<file path="config.mk">
export PLATFORM = ihp-sg13g2
export DESIGN_NAME = board_mem_arbiter
export DESIGN_NICKNAME = d
export VERILOG_FILES = /design/src/rtl/board_pkg.sv /design/src/rtl/board_rr_arb.sv /design/src/rtl/board_mem_arbiter.sv
export SDC_FILE = /design/constraint.sdc
export NUM_CORES = 1
export LEC_CHECK = 0
export ABC_CLOCK_PERIOD_IN_PS = 1400
export BUFFER_PORTS_ARGS = -buffer_cell sg13g2_buf_2
export CAP_MARGIN = 20
export CORE_MARGIN = 25
export CORE_UTILIZATION = 40
export CTS_BUF_LIST = sg13g2_buf_16
export DETAILED_ROUTE_END_ITERATION = 16
export HOLD_SLACK_MARGIN = 0.03
export PLACE_DENSITY_LB_ADDON = 0.1
export SYNTH_ARGS = -nofsm -noshare
export SYNTH_HDL_FRONTEND = slang
export SYNTH_SLANG_ARGS = --single-unit
</file>
<file path="constraint.sdc">
create_clock -name clk -period 1.4 [get_ports clk]
set_clock_uncertainty 0.15 [all_clocks]
set_input_delay 0.07 -clock clk [delete_from_list [all_inputs] [get_ports clk]]
set_output_delay 0.07 -clock clk [all_outputs]
set_load 0.02 [all_outputs]
</file>
<file path="src/rtl/board_pkg.sv">
// Shared constants, encodings and address helpers for the 6x6 board RAM
// and everything that talks to it.
package board_pkg;

    localparam int WIDTH   = 6;
    localparam int HEIGHT  = 6;
    localparam int ADDR_W  = 6;
    localparam int CNT_W   = 6;
    localparam int COORD_W = 3;
    localparam int CELLS   = WIDTH * HEIGHT;

    localparam logic [ADDR_W-1:0] LAST_ADDR = ADDR_W'(CELLS - 1);
    localparam logic [CNT_W-1:0]  CELLS_CNT = CNT_W'(CELLS);

    localparam logic [1:0] CELL_EMPTY = 2'b00;
    localparam logic [1:0] CELL_SHIP  = 2'b01;
    localparam logic [1:0] CELL_HIT   = 2'b11;

    typedef enum logic [1:0] {
        REQ_INIT = 2'd0,
        REQ_ENG  = 2'd1,
        REQ_BFS  = 2'd2
    } req_id_e;

    typedef enum logic [1:0] {
        ST_IDLE    = 2'd0,
        ST_WAIT    = 2'd1,
        ST_CAPTURE = 2'd2,
        ST_CLEAR   = 2'd3
    } arb_state_e;

    function automatic logic [ADDR_W-1:0] cell_addr(input logic [COORD_W-1:0] x,
                                                    input logic [COORD_W-1:0] y);
        return ADDR_W'(x) * ADDR_W'(WIDTH) + ADDR_W'(y);
    endfunction

    function automatic logic cell_in_range(input logic [COORD_W-1:0] x,
                                           input logic [COORD_W-1:0] y);
        return (x < COORD_W'(WIDTH)) && (y < COORD_W'(HEIGHT));
    endfunction

endpackage

</file>
<file path="src/rtl/board_rr_arb.sv">
// Two-way round-robin between the game engine and the BFS checker.
// rr_last only advances on a cycle where the parent actually issues a grant.
module board_rr_arb
    import board_pkg::*;
(
    input  logic clk,
    input  logic rstn,
    input  logic eng_req_i,
    input  logic bfs_req_i,
    input  logic en_i,
    output logic eng_win_o,
    output logic bfs_win_o
);

    req_id_e rr_last_q;

    // Pick a winner; on a tie the requester that did not win last time goes.
    always_comb begin
        eng_win_o = 1'b0;
        bfs_win_o = 1'b0;
        if (eng_req_i && bfs_req_i) begin
            eng_win_o = (rr_last_q != REQ_ENG);
            bfs_win_o = (rr_last_q == REQ_ENG);
        end else begin
            eng_win_o = eng_req_i;
            bfs_win_o = bfs_req_i;
        end
    end

    // Remember the last winner.
    always_ff @(posedge clk or negedge rstn) begin
        if (!rstn) begin
            rr_last_q <= REQ_ENG;
        end else if (en_i && eng_win_o) begin
            rr_last_q <= REQ_ENG;
        end else if (en_i && bfs_win_o) begin
            rr_last_q <= REQ_BFS;
        end else begin
            rr_last_q <= rr_last_q;
        end
    end

endmodule

</file>
<file path="src/rtl/board_mem_arbiter.sv">
// Owns the single-port board RAM: loader writes, engine read-modify-write,
// BFS reads, full-board clear sweep and the live count of unhit ship cells.
module board_mem_arbiter
    import board_pkg::*;
(
    input  logic               clk,
    input  logic               rstn,
    input  logic               clear,
    input  logic               init_req,
    input  logic [COORD_W-1:0] init_x,
    input  logic [COORD_W-1:0] init_y,
    input  logic [1:0]         init_data,
    output logic               init_gnt,
    input  logic               eng_req,
    input  logic [COORD_W-1:0] eng_x,
    input  logic [COORD_W-1:0] eng_y,
    output logic               eng_gnt,
    output logic [1:0]         eng_rdata,
    output logic               eng_rvalid,
    input  logic               bfs_req,
    input  logic [COORD_W-1:0] bfs_x,
    input  logic [COORD_W-1:0] bfs_y,
    output logic               bfs_gnt,
    output logic [1:0]         bfs_rdata,
    output logic               bfs_rvalid,
    output logic [ADDR_W-1:0]  ram_addr,
    output logic               ram_re,
    output logic               ram_we,
    output logic [1:0]         ram_wdata,
    input  logic [1:0]         ram_rdata,
    output logic [CNT_W-1:0]   ships_left,
    output logic               mem_empty,
    output logic               busy
);

    arb_state_e        state_q, state_d;
    req_id_e           owner_q, owner_d;
    logic              in_range_q, in_range_d;
    logic [ADDR_W-1:0] ram_addr_q, ram_addr_d;
    logic              ram_re_q, ram_re_d;
    logic              ram_we_q, ram_we_d;
    logic [1:0]        ram_wdata_q, ram_wdata_d;
    logic              init_gnt_q, init_gnt_d;
    logic              eng_gnt_q, eng_gnt_d;
    logic              bfs_gnt_q, bfs_gnt_d;
    logic              eng_rvalid_q, eng_rvalid_d;
    logic              bfs_rvalid_q, bfs_rvalid_d;
    logic [1:0]        eng_rdata_q, eng_rdata_d;
    logic [1:0]        bfs_rdata_q, bfs_rdata_d;
    logic [CNT_W-1:0]  ships_q, ships_d;
    logic              mem_empty_q, mem_empty_d;
    logic              busy_q, busy_d;

    logic               arb_en_s;
    logic               eng_win_s;
    logic               bfs_win_s;
    logic [COORD_W-1:0] sel_x_s;
    logic [COORD_W-1:0] sel_y_s;
    logic               init_ok_s;
    logic [1:0]         cap_data_s;

    board_rr_arb u_rr_arb (
        .clk       (clk),
        .rstn      (rstn),
        .eng_req_i (eng_req),
        .bfs_req_i (bfs_req),
        .en_i      (arb_en_s),
        .eng_win_o (eng_win_s),
        .bfs_win_o (bfs_win_s)
    );

    // Next-state and registered-output computation for the arbiter FSM.
    always_comb begin
        state_d      = state_q;
        owner_d      = owner_q;
        in_range_d   = in_range_q;
        ram_addr_d   = ram_addr_q;
        ram_re_d     = 1'b0;
        ram_we_d     = 1'b0;
        ram_wdata_d  = ram_wdata_q;
        init_gnt_d   = 1'b0;
        eng_gnt_d    = 1'b0;
        bfs_gnt_d    = 1'b0;
        eng_rvalid_d = 1'b0;
        bfs_rvalid_d = 1'b0;
        eng_rdata_d  = eng_rdata_q;
        bfs_rdata_d  = bfs_rdata_q;
        ships_d      = ships_q;
        arb_en_s     = 1'b0;
        sel_x_s      = eng_win_s ? eng_x : bfs_x;
        sel_y_s      = eng_win_s ? eng_y : bfs_y;
        init_ok_s    = cell_in_range(init_x, init_y);
        cap_data_s   = in_range_q ? ram_rdata : CELL_EMPTY;

        if (clear) begin
            // Entered (or restarted) from any state; aborts an in-flight access.
            state_d     = ST_CLEAR;
            ram_addr_d  = {ADDR_W{1'b0}};
            ram_we_d    = 1'b1;
            ram_wdata_d = CELL_EMPTY;
            ships_d     = {CNT_W{1'b0}};
        end else begin
            case (state_q)
                ST_IDLE: begin
                    // A granted loader still holds req during the gnt cycle.
                    if (init_req && !init_gnt_q) begin
                        init_gnt_d  = 1'b1;
                        ram_we_d    = init_ok_s;
                        ram_addr_d  = cell_addr(init_x, init_y);
                        ram_wdata_d = init_data;
                        if (init_ok_s && (init_data == CELL_SHIP) && (ships_q != CELLS_CNT)) begin
                            ships_d = ships_q + CNT_W'(1);
                        end else begin
                            ships_d = ships_q;
                        end
                    end else if (eng_req || bfs_req) begin
                        arb_en_s   = 1'b1;
                        owner_d    = eng_win_s ? REQ_ENG : REQ_BFS;
                        eng_gnt_d  = eng_win_s;
                        bfs_gnt_d  = bfs_win_s;
                        in_range_d = cell_in_range(sel_x_s, sel_y_s);
                        ram_re_d   = cell_in_range(sel_x_s, sel_y_s);
                        ram_addr_d = cell_addr(sel_x_s, sel_y_s);
                        state_d    = ST_WAIT;
                    end else begin
                        state_d = ST_IDLE;
                    end
                end
                ST_WAIT: begin
                    state_d = ST_CAPTURE;
                end
                ST_CAPTURE: begin
                    state_d = ST_IDLE;
                    if (owner_q == REQ_ENG) begin
                        eng_rvalid_d = 1'b1;
                        eng_rdata_d  = cap_data_s;
                        if (cap_data_s == CELL_SHIP) begin
                            ram_we_d    = 1'b1;
                            ram_wdata_d = CELL_HIT;
                            ships_d     = (ships_q != {CNT_W{1'b0}}) ? ships_q - CNT_W'(1) : ships_q;
                        end else begin
                            ram_we_d = 1'b0;
                        end
                    end else begin
                        bfs_rvalid_d = 1'b1;
                        bfs_rdata_d  = cap_data_s;
                    end
                end
                ST_CLEAR: begin
                    if (ram_addr_q == LAST_ADDR) begin
                        state_d = ST_IDLE;
                    end else begin
                        ram_addr_d  = ram_addr_q + ADDR_W'(1);
                        ram_we_d    = 1'b1;
                        ram_wdata_d = CELL_EMPTY;
                    end
                end
                default: begin
                    state_d = ST_IDLE;
                end
            endcase
        end

        mem_empty_d = (ships_d == {CNT_W{1'b0}}) && (state_d != ST_CLEAR);
        busy_d      = (state_d != ST_IDLE);
    end

    // State and output registers.
    always_ff @(posedge clk or negedge rstn) begin
        if (!rstn) begin
            state_q      <= ST_IDLE;
            owner_q      <= REQ_ENG;
            in_range_q   <= 1'b0;
            ram_addr_q   <= {ADDR_W{1'b0}};
            ram_re_q     <= 1'b0;
            ram_we_q     <= 1'b0;
            ram_wdata_q  <= 2'b00;
            init_gnt_q   <= 1'b0;
            eng_gnt_q    <= 1'b0;
            bfs_gnt_q    <= 1'b0;
            eng_rvalid_q <= 1'b0;
            bfs_rvalid_q <= 1'b0;
            eng_rdata_q  <= 2'b00;
            bfs_rdata_q  <= 2'b00;
            ships_q      <= {CNT_W{1'b0}};
            mem_empty_q  <= 1'b1;
            busy_q       <= 1'b0;
        end else begin
            state_q      <= state_d;
            owner_q      <= owner_d;
            in_range_q   <= in_range_d;
            ram_addr_q   <= ram_addr_d;
            ram_re_q     <= ram_re_d;
            ram_we_q     <= ram_we_d;
            ram_wdata_q  <= ram_wdata_d;
            init_gnt_q   <= init_gnt_d;
            eng_gnt_q    <= eng_gnt_d;
            bfs_gnt_q    <= bfs_gnt_d;
            eng_rvalid_q <= eng_rvalid_d;
            bfs_rvalid_q <= bfs_rvalid_d;
            eng_rdata_q  <= eng_rdata_d;
            bfs_rdata_q  <= bfs_rdata_d;
            ships_q      <= ships_d;
            mem_empty_q  <= mem_empty_d;
            busy_q       <= busy_d;
        end
    end

    assign init_gnt   = init_gnt_q;
    assign eng_gnt    = eng_gnt_q;
    assign bfs_gnt    = bfs_gnt_q;
    assign eng_rvalid = eng_rvalid_q;
    assign bfs_rvalid = bfs_rvalid_q;
    assign eng_rdata  = eng_rdata_q;
    assign bfs_rdata  = bfs_rdata_q;
    assign ram_addr   = ram_addr_q;
    assign ram_re     = ram_re_q;
    assign ram_we     = ram_we_q;
    assign ram_wdata  = ram_wdata_q;
    assign ships_left = ships_q;
    assign mem_empty  = mem_empty_q;
    assign busy       = busy_q;

endmodule
</file>
<file path="ihp-sg13g2_excerpts/config.mk">
# Some lines of ihp-sg13g2/config.mk
# The design's config.mk overrides what is set with ?=.
export DONT_USE_CELLS += \
sg13g2_lgcp_1 \
sg13g2_sighold \
sg13g2_slgcp_1 \
sg13g2_dfrbp_2
export IO_PLACER_V ?= Metal2
export IO_PLACER_H ?= Metal3
export MIN_ROUTING_LAYER    ?= Metal2
export MAX_ROUTING_LAYER    ?= Metal5
</file>
<file path="ihp-sg13g2_excerpts/tech.lef">
# Some lines of ihp-sg13g2/lef/sg13g2_tech.lef
LAYER Metal1
  TYPE ROUTING ;
  DIRECTION HORIZONTAL ;
  PITCH 0.42 ;
  WIDTH 0.16 ;
END Metal1
LAYER Metal2
  TYPE ROUTING ;
  DIRECTION VERTICAL ;
  PITCH 0.48 ;
  WIDTH 0.20 ;
END Metal2
LAYER Metal3
  TYPE ROUTING ;
  DIRECTION HORIZONTAL ;
  PITCH 0.42 ;
  WIDTH 0.20 ;
END Metal3
LAYER Metal4
  TYPE ROUTING ;
  DIRECTION VERTICAL ;
  PITCH 0.48 ;
  WIDTH 0.20 ;
END Metal4
LAYER Metal5
  TYPE ROUTING ;
  DIRECTION HORIZONTAL ;
  PITCH 0.42 ;
  WIDTH 0.20 ;
END Metal5
# Some lines of ihp-sg13g2/lef/sg13g2_stdcell.lef
SITE CoreSite
  CLASS CORE ;
  SIZE 0.48 BY 3.78 ;
END CoreSite
</file>
<file path="ihp-sg13g2_excerpts/setRC.tcl">
# Some lines of ihp-sg13g2/setRC.tcl
# Resistance in kohm and capacitance in pF, per um of wire. Final timing uses extracted values instead.
set_layer_rc -layer Metal2 -resistance 2.53519E-03 -capacitance 1.69121E-04
set_layer_rc -layer Metal3 -resistance 1.54329E-03 -capacitance 1.82832E-04
set_layer_rc -layer Metal4 -resistance 6.31424E-04 -capacitance 1.66454E-04
set_layer_rc -layer Metal5 -resistance 6.84051E-04 -capacitance 8.57431E-05
set_wire_rc -signal -resistance 2.07259E-03 -capacitance 1.73072E-04
set_wire_rc -clock -resistance 2.48603E-03 -capacitance 1.44812E-04
</file>
<file path="ihp-sg13g2_excerpts/cells.lib">
/* Excerpt of the cell library that the flow read, with its values unchanged. It holds, for a
   selection of cell families, the type with the most total area after synthesis (run 1). It also
   covers part of the worst setup path after synthesis (run 1). Delay tables are given for some arcs
   of that path. Where several tables fit an arc's edges, the slowest sets its delay; tables that
   set no delay on this path are left out. Other cells, attributes and tables are omitted. */
/* ihp-sg13g2/lib/sg13g2_stdcell_typ_1p20V_25C.lib */
library (sg13g2_stdcell_typ_1p20V_25C) {
  delay_model : table_lookup;
  capacitive_load_unit (1,pf);
  leakage_power_unit : "1pW";
  time_unit : "1ns";
  voltage_unit : "1V";
  input_threshold_pct_fall : 50;
  input_threshold_pct_rise : 50;
  nom_temperature : 25;
  nom_voltage : 1.2;
  output_threshold_pct_fall : 50;
  output_threshold_pct_rise : 50;
  slew_lower_threshold_pct_fall : 20;
  slew_lower_threshold_pct_rise : 20;
  slew_upper_threshold_pct_fall : 80;
  slew_upper_threshold_pct_rise : 80;
  operating_conditions (sg13g2_stdcell_typ_1p20V_25C) {
    process : 1;
    temperature : 25;
    voltage : 1.2;
  }
  lu_table_template (TIMING_DELAY_7x7ds1) {
    variable_1 : input_net_transition;
    variable_2 : total_output_net_capacitance;
  }
  cell (sg13g2_a21o_1) {
    area : 12.7008;
    pin (X) {
      direction : "output";
      function : "((A1*A2)+B1)";
      timing () {
        related_pin : "A2";
        timing_sense : positive_unate;
        timing_type : combinational;
        when : "!B1";
        cell_rise (TIMING_DELAY_7x7ds1) {
          index_1 ("0.0186, 0.0966, 0.174, 0.3294, 0.6408, 1.263, 2.5074");
          index_2 ("0.001, 0.0234, 0.039, 0.0648, 0.108, 0.18, 0.3");
          values ( \
            "0.0846909, 0.155278, 0.199183, 0.271057, 0.390935, 0.59023, 0.922085", \
            "0.117911, 0.188922, 0.232824, 0.304773, 0.424575, 0.62442, 0.95584", \
            "0.142171, 0.214277, 0.258252, 0.330322, 0.450171, 0.649512, 0.981379", \
            "0.17877, 0.252846, 0.296815, 0.3688, 0.488619, 0.687889, 1.01985", \
            "0.232075, 0.311295, 0.355585, 0.427341, 0.546953, 0.74658, 1.07855", \
            "0.304253, 0.394796, 0.439326, 0.510855, 0.629981, 0.829792, 1.16153", \
            "0.400099, 0.509819, 0.556676, 0.629451, 0.749362, 0.949057, 1.28164" \
          );
        }
      }
    }
    pin (A1) {
      direction : "input";
      capacitance : 0.00271758;
    }
    pin (A2) {
      direction : "input";
      capacitance : 0.00280734;
    }
    pin (B1) {
      direction : "input";
      capacitance : 0.00263163;
    }
  }
  cell (sg13g2_a21oi_1) {
    area : 9.072;
    cell_leakage_power : 114.477;
    pin (Y) {
      direction : "output";
      function : "!((A1*A2)+B1)";
    }
    pin (A1) {
      direction : "input";
      capacitance : 0.00301392;
    }
    pin (A2) {
      direction : "input";
      capacitance : 0.00304949;
    }
    pin (B1) {
      direction : "input";
      capacitance : 0.00287829;
    }
  }
  cell (sg13g2_dfrbpq_1) {
    area : 48.9888;
    cell_leakage_power : 510.516;
    pin (Q) {
      direction : "output";
      function : "IQ";
    }
    pin (CLK) {
      direction : "input";
      capacitance : 0.00276968;
    }
    pin (D) {
      direction : "input";
      capacitance : 0.00141962;
    }
    pin (RESET_B) {
      direction : "input";
      capacitance : 0.00508666;
    }
    ff (IQ,IQN) {
      clear : "RESET_B'";
      clocked_on : "CLK";
      next_state : "D";
    }
  }
  cell (sg13g2_mux2_1) {
    area : 18.144;
    cell_leakage_power : 246.339;
    pin (X) {
      direction : "output";
      function : "(!S*A0)+(S*A1)";
    }
    pin (A0) {
      direction : "input";
      capacitance : 0.00278055;
    }
    pin (A1) {
      direction : "input";
      capacitance : 0.00288461;
    }
    pin (S) {
      direction : "input";
      capacitance : 0.00505031;
    }
  }
  cell (sg13g2_nand2_2) {
    area : 10.8864;
    pin (Y) {
      direction : "output";
      function : "!(A*B)";
      timing () {
        related_pin : "B";
        timing_sense : negative_unate;
        timing_type : combinational;
        cell_fall (TIMING_DELAY_7x7ds1) {
          index_1 ("0.0186, 0.0966, 0.174, 0.3294, 0.6408, 1.263, 2.5074");
          index_2 ("0.001, 0.0468, 0.078, 0.1296, 0.216, 0.36, 0.6");
          values ( \
            "0.0335398, 0.133185, 0.199677, 0.309473, 0.493418, 0.799786, 1.31017", \
            "0.0573555, 0.170153, 0.237361, 0.347459, 0.53152, 0.838136, 1.34871", \
            "0.0707263, 0.201703, 0.271956, 0.383336, 0.567648, 0.874229, 1.38559", \
            "0.0874377, 0.253501, 0.332187, 0.450887, 0.638709, 0.946017, 1.45676", \
            "0.109149, 0.33448, 0.431088, 0.567201, 0.771483, 1.08904, 1.60204", \
            "0.141235, 0.454795, 0.580609, 0.752435, 0.993675, 1.34648, 1.8855", \
            "0.190172, 0.620193, 0.797667, 1.02807, 1.33693, 1.76615, 2.37824" \
          );
        }
      }
    }
    pin (A) {
      direction : "input";
      capacitance : 0.00559162;
    }
    pin (B) {
      direction : "input";
      capacitance : 0.00571313;
    }
  }
  cell (sg13g2_o21ai_1) {
    area : 9.072;
    cell_leakage_power : 126.64;
    pin (Y) {
      direction : "output";
      function : "!((A1+A2)*B1)";
    }
    pin (A1) {
      direction : "input";
      capacitance : 0.00337155;
    }
    pin (A2) {
      direction : "input";
      capacitance : 0.0033406;
    }
    pin (B1) {
      direction : "input";
      capacitance : 0.00320963;
    }
  }
}
</file>
======== Use of the excerpt's cells after synthesis (run 1) ========
instances and area
  cell              number  total area (um^2)
  dfrbpq_1          34      1665.6
  mux2_1            13      235.9
  o21ai_1           26      235.9
  a21oi_1           20      181.4
  a21o_1            5       63.5
  nand2_2           2       21.8
  other types (25)  182     1752.4
  total             282     4156.5

======== Worst setup path after synthesis (run 1), arc by arc ========
OpenSTA, ideal clock, no wires.
launch
  kind .................................... register -> register
  launch clock arrival .................... 0.0000 ns
arcs
  cell      arc       edge in and out  input slew (ns)  output load (pF)  arc delay (ns)  output arrival (ns)
  dfrbpq_1  CLK to Q  rise to rise     0.0000           0.0411            0.2617          0.2617
  nand2_2   B to Y    rise to fall     0.1741           0.0080            0.0907          0.3524
  or4_1     B to X    fall to fall     0.0574           0.0036            0.2044          0.5568
  buf_4     A to X    fall to fall     0.0439           0.0228            0.0898          0.6466
  a221oi_1  A1 to Y   fall to rise     0.0330           0.0176            0.2610          0.9076
  a21o_1    A2 to X   rise to rise     0.2856           0.0029            0.1748          1.0824
  a221oi_1  C1 to Y   rise to fall     0.0334           0.0031            0.0352          1.1176
  o21ai_1   B1 to Y   fall to rise     0.0686           0.0014            0.0431          1.1607
at the end point
  arrival ................................. 1.1607 ns
  data required time ...................... 1.1228 ns
  path slack .............................. -0.0379 ns

==> metrics.txt, run 1 <==
Worst VDD drop=7.48 mV; CP Class=reg -> reg; first-pass GRT wire length=between 10 and 15 mm; vias in the first global route=between 2000 and 2500; HP Class=in -> reg; largest net degree at the start of global routing=9; Post-route DRC=0; Post-Syn Area=4160 um^2; Final period util=between 90% and 100%; Ports=55; Lkg Pwr=between 300 and 400 nW; hpwl dp=a little under 8 mm; RSZ-0062 raised after global routing=true; Seq cells post-synth=34; CP Cell Sequence=nand2b_1, o21ai_1, buf_4, mux2_2, a221oi_1, or3_1, nand3_1; Worst EP required=about 1.3 ns; synthesized area per cell=14.7 um^2; Reg2Reg Launch Point=u_rr_arb.rr_last_q[0]; Unique masters post-synth=31; Worst Path Arrival=1.24 ns; Hold Crit Start=init_data[0]; DRT antenna net count=0; # diodes=0; Routed WL=around 9.7 mm; critical path's top delay family=simple AND/OR/NAND/NOR gates; CTS root buffer=buf_16; n_taps=0; die area=approximately 23000 um^2; row count=26; # setup viols final=0; Pwr per Cell Area=574 nW/um^2; Syn. warnings=1; clk sinks=34; Top FF cell, synth=dfrbpq_1; slowest CP cell=mux2_2; Max stage delay on crit path=around 0.21 ns; CTS Buffer Depth=2; final net count=about 410; Routed Metal4 length=118 um; Initial Util=between 40% and 50%; post-route setup slack=a little over 0.04 ns; Final Slew Violations=0; most frequent cell after synthesis=dfrbpq_1; Inserted Clock Buffers=9; nature of the critical path endpoint=flip-flop; Chip Width=about 150 um; worst setup path start=u_rr_arb.rr_last_q[0]; worst slew pin tran=roughly 0.27 ns; relative max-transition margin=89.4%; Synth area leaders=dfrbpq_1 40%, mux2_1 5.7%, o21ai_1 5.7%, a21oi_1 4.4%, xnor2_1 3.8%; layout cell share with drive strength beyond 1=20.6%; Fmax=736 MHz; CP Launch Type=flip-flop; Max Cap Viol=0; DRT Metal2 WL=5.13 mm; Metal3 wire len=about 4.5 mm; final worst path period need=around 1.4 ns; initial antenna violation count=0; Die Span Y=approximately 150 um; status=finished, final reports clean; CP Buf/Inv Count=1; H-Tree Depth=3; Syn-to-layout area delta=28.8%; Post-Synthesis Cells=between 200 and 300; Global Route Usage Sum=5.64%; DR pass1 iterations=4; Worst-Skew Late Latency=approximately 0.16 ns; Initial DRC Count=~160; Hold Vio Cnt, Final=0; post-synth top area share=about two fifths; Via density=~6; port bufs=between 50 and 60; Vias=around 2300; GRT overflow=0; worst slack, placed=just over 0.07 ns; sum of negative setup slack=0 ns; pins over their fanout limit=0; fin util=between 50% and 60%; post-DR wirelength/cell=~25 um; Core Area=about 10000 um^2; GPL Wtd Cong=between 0.5 and 0.6; Critical Path Fanout Max=8; Reg clk slew, reported paths=approximately 0.02 ns; CTS tree=built; register area share after synthesis=approximately two fifths; Mapped Nets=just over 300; most instantiated cells after synthesis=34 x dfrbpq_1, 26 x o21ai_1, 20 x a21oi_1, 20 x nor2_1, 18 x nand2_1; Yosys top cell by area=dfrbpq_1
[logic make-up (layout without fill, tap and decap cells)]
group	Yosys count	count (layout)	share of synthesized area, %
simple gates	129	129	28.9
compound gates	67	67	16.4
flops	34	34	40.1
buf+inv	28	130	5.02
mux	13	13	5.67
xor+xnor	11	11	3.84
[sequential cells by signal, summed over array words and instances (netlist names)]
name and cells:
state_q 2, bfs_rdata 2, ram_we 1, u_rr_arb.rr_last_q 2
in_range_q 1, eng_gnt 1, eng_rvalid 1, busy 1
owner_q 2, bfs_rvalid 1, bfs_gnt 1, eng_rdata 2
ships_left 6, mem_empty 1, ram_re 1, ram_wdata 2
ram_addr 6, init_gnt 1
[per-layer routing]
metal,track usage [%],share of wire [%],vias up
Metal2,13.8,53,1059
Metal4,0,1.2,0
Metal1,-,-,1229
Metal3,9.23,46,24
Metal5,0,0,-
[path summary, 6_finish.rpt]
kind,end,slack (ns),depth (start not counted)
worst min register to register,u_rr_arb.rr_last_q[1],0.16,2
max in group asynchronous,ram_wdata[0],0.40,3
worst max register to register,ram_addr[4],0.04,7
min in group asynchronous,ships_left[2],0.37,2
worst min-delay path,ram_wdata[0],0.05,4
worst max-delay path,ram_addr[4],0.04,7
[worst register-to-register path, stage delays in order (launching register included)]
cell      delay (ns)
dfrbpq_1        0.17
nand2b_1        0.08
o21ai_1         0.10
buf_4           0.14
mux2_2          0.21
a221oi_1        0.18
or3_1           0.14
nand3_1         0.07
[power by group]
group | internal [mW] | total [mW] | switching, mW
combinational | 0.161 | 0.375 | 0.214
sequential | 1.37 | 1.40 | 0.0279
clock | 0.947 | 1.30 | 0.353
[metrics by stage]
| stage | hold WS, ns | power (mW) | instance area, um^2 | std cells |
|---|---|---|---|---|
| detailed placement | 0.130 | 1.77 | 4830 | 362 |
| global route | 0.0563 | 3.18 | 5350 | 384 |
| global placement | 0.129 | 1.77 | 4830 | 362 |
| finish | 0.0512 | 3.07 | 5350 | 384 |
| floorplan | 0.0170 | 1.62 | 4160 | 282 |
| CTS | 0.0432 | 3.09 | 5300 | 379 |
[placed cells by master (no fill, tap or decap), types with 5 or more instances in the layout]
master / instances
buf_2: 58
buf_1: 36
dfrbpq_1: 32
o21ai_1: 26
inv_1: 23
a21oi_1: 20
nor2_1: 20
nand2_1: 18
nand3_1: 15
nand2b_1: 12
mux2_1: 12
xnor2_1: 11
nor3_1: 10
nor2b_1: 10
buf_16: 9
a22oi_1: 8
a221oi_1: 8
and2_1: 8
or2_1: 6
or4_1: 6
a21o_1: 5
[final cells by class]
class | instances | area [um^2]
Multi-Input combinational cell | 220 | 2290
Timing Repair Buffer | 98 | 856
Fill cell | 584 | 4600
Inverter | 16 | 87.1
Clock inverter | 7 | 38.1
Sequential cell | 34 | 1670
Clock buffer | 9 | 408
[timing repair]
action | 4_1_cts | 5_1_grt
endpoints found under the hold margin | 3 | 0
endpoints found under the setup margin | 0 | 5
hold buffers | 1 | 0
setup buffers | 0 | 5
resized for setup | 0 | 5
(Power assumes the default switching activity.)
==> run 2, diff against run 1 <==
==> constraint.sdc (replaced) <==
create_clock -name clk -period 1.4 [get_ports clk]
set_clock_uncertainty 0.15 [all_clocks]
set_input_delay 0.28 -clock clk [delete_from_list [all_inputs] [get_ports clk]]
set_output_delay 0.28 -clock clk [all_outputs]
set_load 0.02 [all_outputs]
==> metrics.txt, run 2 (synthesis gave the netlist of run 1 again) <==
CP Buf/Inv Count=0; first-pass GRT wire length=roughly 16 mm; status=finished, final reports clean; Critical Path Fanout Max=4; relative max-transition margin=between 90% and 100%; Post-route DRC=0; DRT antenna net count=0; post-DR wirelength/cell=around 24 um; initial antenna violation count=0; Worst Path Arrival=1.26 ns; # setup viols final=0; GPL Wtd Cong=0.503; RSZ-0062 raised after global routing=true; CP Launch Type=flip-flop; sum of negative setup slack=0 ns; Hold Vio Cnt, Final=0; Core Area=between 9000 and 10000 um^2; most frequent cells in the layout=73 x buf_1, 64 x buf_2, 31 x dfrbpq_1; Final Slew Violations=0; commonest non-fill, non-tap cell in the layout=buf_1; DR pass1 iterations=4; clk sinks=34; Initial DRC Count=approximately 140; H-Tree Depth=3; Inserted Clock Buffers=9; Reg clk slew, reported paths=~0.020 ns; Sequential Area=around 1700 um^2; Fmax=around 730 MHz; slowest CP cell=or4_1; CTS Buffer Depth=2; final worst path period need=about 1.4 ns; GRT overflow=0; Final period util=~98%; CTS tree=built; Ports=55; Routed WL=around 10 mm; row count=26; Lkg Pwr=between 200 and 300 nW; nature of the critical path endpoint=flip-flop; Initial Util=41.8%; # diodes=0; final net count=approximately 450; CP Class=reg -> reg; Worst EP required=1.29 ns; pins over their fanout limit=0; hpwl dp=8.07 mm; critical path's top delay family=simple AND/OR/NAND/NOR gates; Global Route Usage Sum=6.00%; port bufs=between 50 and 60; CP Cell Sequence=or4_1, or4_1, nand2b_1, a21o_1, a21o_1, nand4_1; Syn-to-layout area delta=35.4%; fill count=around 600; die area=roughly 23000 um^2; Vias=2415; vias in the first global route=between 2000 and 2500; fin util=56.5%; area occupied by multi-input gates=2300 um^2; Pwr per Cell Area=about 550 nW/um^2; Via density=5.71; Chip Width=152 um; Max Cap Viol=0; Max stage delay on crit path=between 0.2 and 0.3 ns; Die Span Y=152 um; worst slew pin tran=0.229 ns; layout cell share with drive strength beyond 1=19.6%; Worst VDD drop=7.02 mV; Worst-Skew Late Latency=~0.16 ns; CTS root buffer=buf_16; HP Class=reg -> reg; largest net degree at the start of global routing=9; n_taps=0
## run 2: cell types whose count changed in the layout (fill, tap and decap cells not counted), sizes merged
| cell | previous run | this run |
|---|---|---|
| buf | 106 | 147 |
| dlygate4sd3 | 1 | 0 |
| inv | 23 | 22 |
## run 2: final timing paths
path                                            start               endpoint  slack, ns  cells after the start
worst max-delay path                    ships_left[1]              mem_empty       0.03                      6
worst min-delay path            u_rr_arb.rr_last_q[0]  u_rr_arb.rr_last_q[0]       0.13                      2
worst max register to register          ships_left[1]              mem_empty       0.03                      6
worst min register to register  u_rr_arb.rr_last_q[0]  u_rr_arb.rr_last_q[0]       0.13                      2
max in group asynchronous                        rstn             in_range_q       0.59                      2
min in group asynchronous                        rstn           ram_wdata[0]       0.22                      1
## run 2: cell type report
| type | instances | share of cell area (%) |
|---|---|---|
| timing repair buffer | 138 | 20.1 |
| inverter | 16 | 1.55 |
| clock inverter | 6 | 0.580 |
| clock buffer | 9 | 7.25 |
| sequential | 34 | 29.7 |
| multi-input combinational | 220 | 40.8 |
## run 2: worst reg2reg max path, stage delays in order, from the launching register on
cell      delay [ns]
dfrbpq_2        0.20
or4_1           0.25
or4_1           0.25
nand2b_1        0.10
a21o_1          0.12
a21o_1          0.13
nand4_1         0.06
## run 2: repair_timing
action | 4_1_cts | 5_1_grt
setup endpoints to repair | 0 | 12
resized for setup | 0 | 6
hold buffers | 0 | 0
endpoints found under the hold margin | 0 | 0
setup buffers | 0 | 4
## run 2: layer usage
metal	up-vias	track usage, %	wire length, um
Metal4	0	0.0386	221
Metal2	1064	14.8	5340
Metal5	-	0	0
Metal3	44	9.72	4500
Metal1	1307	-	-
## run 2: through the flow
step / total power, mW / worst slack, ns / std cells / instance area (um^2) / hold slack, ns
4_1_cts: 3.12 / 0.00593 / 419 / 5580 / 0.136
2_1_floorplan: 1.62 / -0.0166 / 282 / 4160 / 0.118
3_5_place_dp: 1.80 / -0.130 / 404 / 5140 / 0.132
5_1_grt: 3.22 / -0.0330 / 423 / 5630 / 0.164
3_3_place_gp: 1.79 / -0.110 / 404 / 5140 / 0.127
6_report: 3.11 / 0.0260 / 423 / 5630 / 0.134
## run 2: report_power, final
group / switching (mW) / internal (mW)
clock network: 0.360 / 0.945
logic: 0.228 / 0.179
registers: 0.0253 / 1.37
==> run 3, diff against run 2 <==
CORE_UTILIZATION = 50   (was 40)
==> metrics.txt, run 3 (synthesis gave the netlist of run 1 again) <==
WHS=roughly 0.14 ns; CTS root buffer=buf_16; Sw Share=~19%; nature of the critical path endpoint=flip-flop; Hold Vio Cnt, Final=0; port bufs=54; post-DR wirelength/cell=~24 um; DRT antenna net count=0; n_taps=0; worst slew pin tran=roughly 0.27 ns; CP Buf/Inv Count=3; critical path's top delay family=compound AO/OA/AOI/OAI gates; Global Route Usage Sum=roughly 7.2%; CTS tree=built; CP Class=reg -> reg; Crit path top cell by count=buf_8; Max Cap Viol=0; cell-internal power=2.49 mW; die area=~20000 um^2; GR Metal2 Demand/Resource=approximately 18%; Inst Count DP=between 400 and 500; Seq pwr share=45.0%; hold buffer count at CTS=0; Lkg Pwr=between 150 and 200 nW; status=finished, final reports clean; DRT Metal2 WL=5.28 mm; relative max-transition margin=89.3%; HP Class=reg -> reg; Routed WL=~10 mm; Vias=2506; Inserted Clock Buffers=9; Die Span Y=141 um; fin util=between 70% and 80%; final net count=between 400 and 500; Pwr Total=between 3 and 4 mW; Metal3 wire len=around 4.5 mm; Via density=approximately 6.0; # diodes=0; fill count=about 400; vias in the first global route=roughly 2500; slowest CP cell=dfrbpq_1; Worst EP required=~1.3 ns; Metal4 Usage GRT=0%; Logic pwr share=between 10% and 20%; placed inst area=5120 um^2; grt peak-use layer=Metal2; worst slack, placed=-0.135 ns; Chip Width=roughly 140 um; final worst path period need=1.38 ns; initial antenna violation count=0; Critical Path Fanout Max=7; post-route setup slack=around 0.017 ns; post-route cell area=between 5000 and 6000 um^2; Ports=between 50 and 60; clock share of power=41.8%; H-Tree Depth=3; CP Launch Type=flip-flop; Final period util=between 90 and 100%; first-pass GRT wire length=roughly 16 mm; Worst VDD drop=about 5.6 mV; RSZ-0062 raised after global routing=true; layout cell share with drive strength beyond 1=a little under a fifth; CP Cell Sequence=nand2b_1, o21ai_1, buf_8, buf_8, buf_8, mux2_1, xnor2_1, a22oi_1, nand3_1; DR pass1 iterations=4; most frequent cells in the layout=69 x buf_1, 61 x buf_2, 33 x dfrbpq_1; sum of negative setup slack=0 ns; final std cells w/o fill=roughly 420; Syn-to-layout area delta=35.1%; clk sinks=34; hpwl dp=about 8.2 mm; row count=23; commonest non-fill, non-tap cell in the layout=buf_1; Final Slew Violations=0; CTS Buffer Depth=2; largest net degree at the start of global routing=9; Worst Path Arrival=~1.3 ns; Pwr per Cell Area=approximately 550 nW/um^2; Initial DRC Count=between 150 and 200; Max stage delay on crit path=0.17 ns; Initial Util=about 53%; Reg clk slew, reported paths=around 0.02 ns; # setup viols final=0; Metal3 GRT Util=11.8%; Reg2Reg Setup Slack=approximately 0.017 ns; Core Area=7890 um^2; pins over their fanout limit=0; Worst-Skew Late Latency=0.16 ns; Fmax=~720 MHz; Post-route DRC=0; GRT overflow=0; Net Sw Power=0.598 mW; Routed Metal4 length=320 um; GPL Wtd Cong=about 0.52
run 3: power groups by stage:
stage / Clock, mW / Combinational [mW] / Sequential [mW]
after CTS: 1.31 / 0.402 / 1.39
after global placement: 0 / 0.391 / 1.40
after global routing: 1.36 / 0.455 / 1.39
final: 1.29 / 0.410 / 1.39
after floorplan: 0 / 0.188 / 1.43
after detailed placement: 0 / 0.400 / 1.40
run 3: area by class of cell:
class	count	area (um^2)	area share, %
multi-input cells	220	2290	40.9
flip-flops and latches	34	1670	29.7
repair buffers	133	1120	20.0
clock buffers	9	408	7.27
inverters	16	87.1	1.55
clock inverters	6	32.7	0.582
run 3: worst reg2reg max path, stage delays in order (launching register included):
cell	delay [ns]
dfrbpq_1	0.17
nand2b_1	0.08
o21ai_1	0.13
buf_8	0.12
buf_8	0.07
buf_8	0.06
mux2_1	0.16
xnor2_1	0.10
a22oi_1	0.13
nand3_1	0.08
run 3: worst paths after layout:
kind                                          to             startpoint  cells past startpoint
max in group asynchronous            ram_addr[3]                   rstn                      2
hold reg to reg            u_rr_arb.rr_last_q[0]  u_rr_arb.rr_last_q[0]                      2
setup reg to reg                     ram_addr[2]  u_rr_arb.rr_last_q[0]                      9
hold / removal             u_rr_arb.rr_last_q[0]  u_rr_arb.rr_last_q[0]                      2
min in group asynchronous           bfs_rdata[0]                   rstn                      1
setup / recovery                     ram_addr[2]  u_rr_arb.rr_last_q[0]                      9
run 3: per-layer routing:
metal   vias up  share of wire (%)
Metal1     1298                  -
Metal2     1136                 52
Metal3       70                 44
Metal4        2                3.2
Metal5        -              0.050
run 3: repair_timing:
item | CTS | global route
resized for setup | 0 | 3
setup buffers | 0 | 2
setup endpoints to repair | 0 | 6
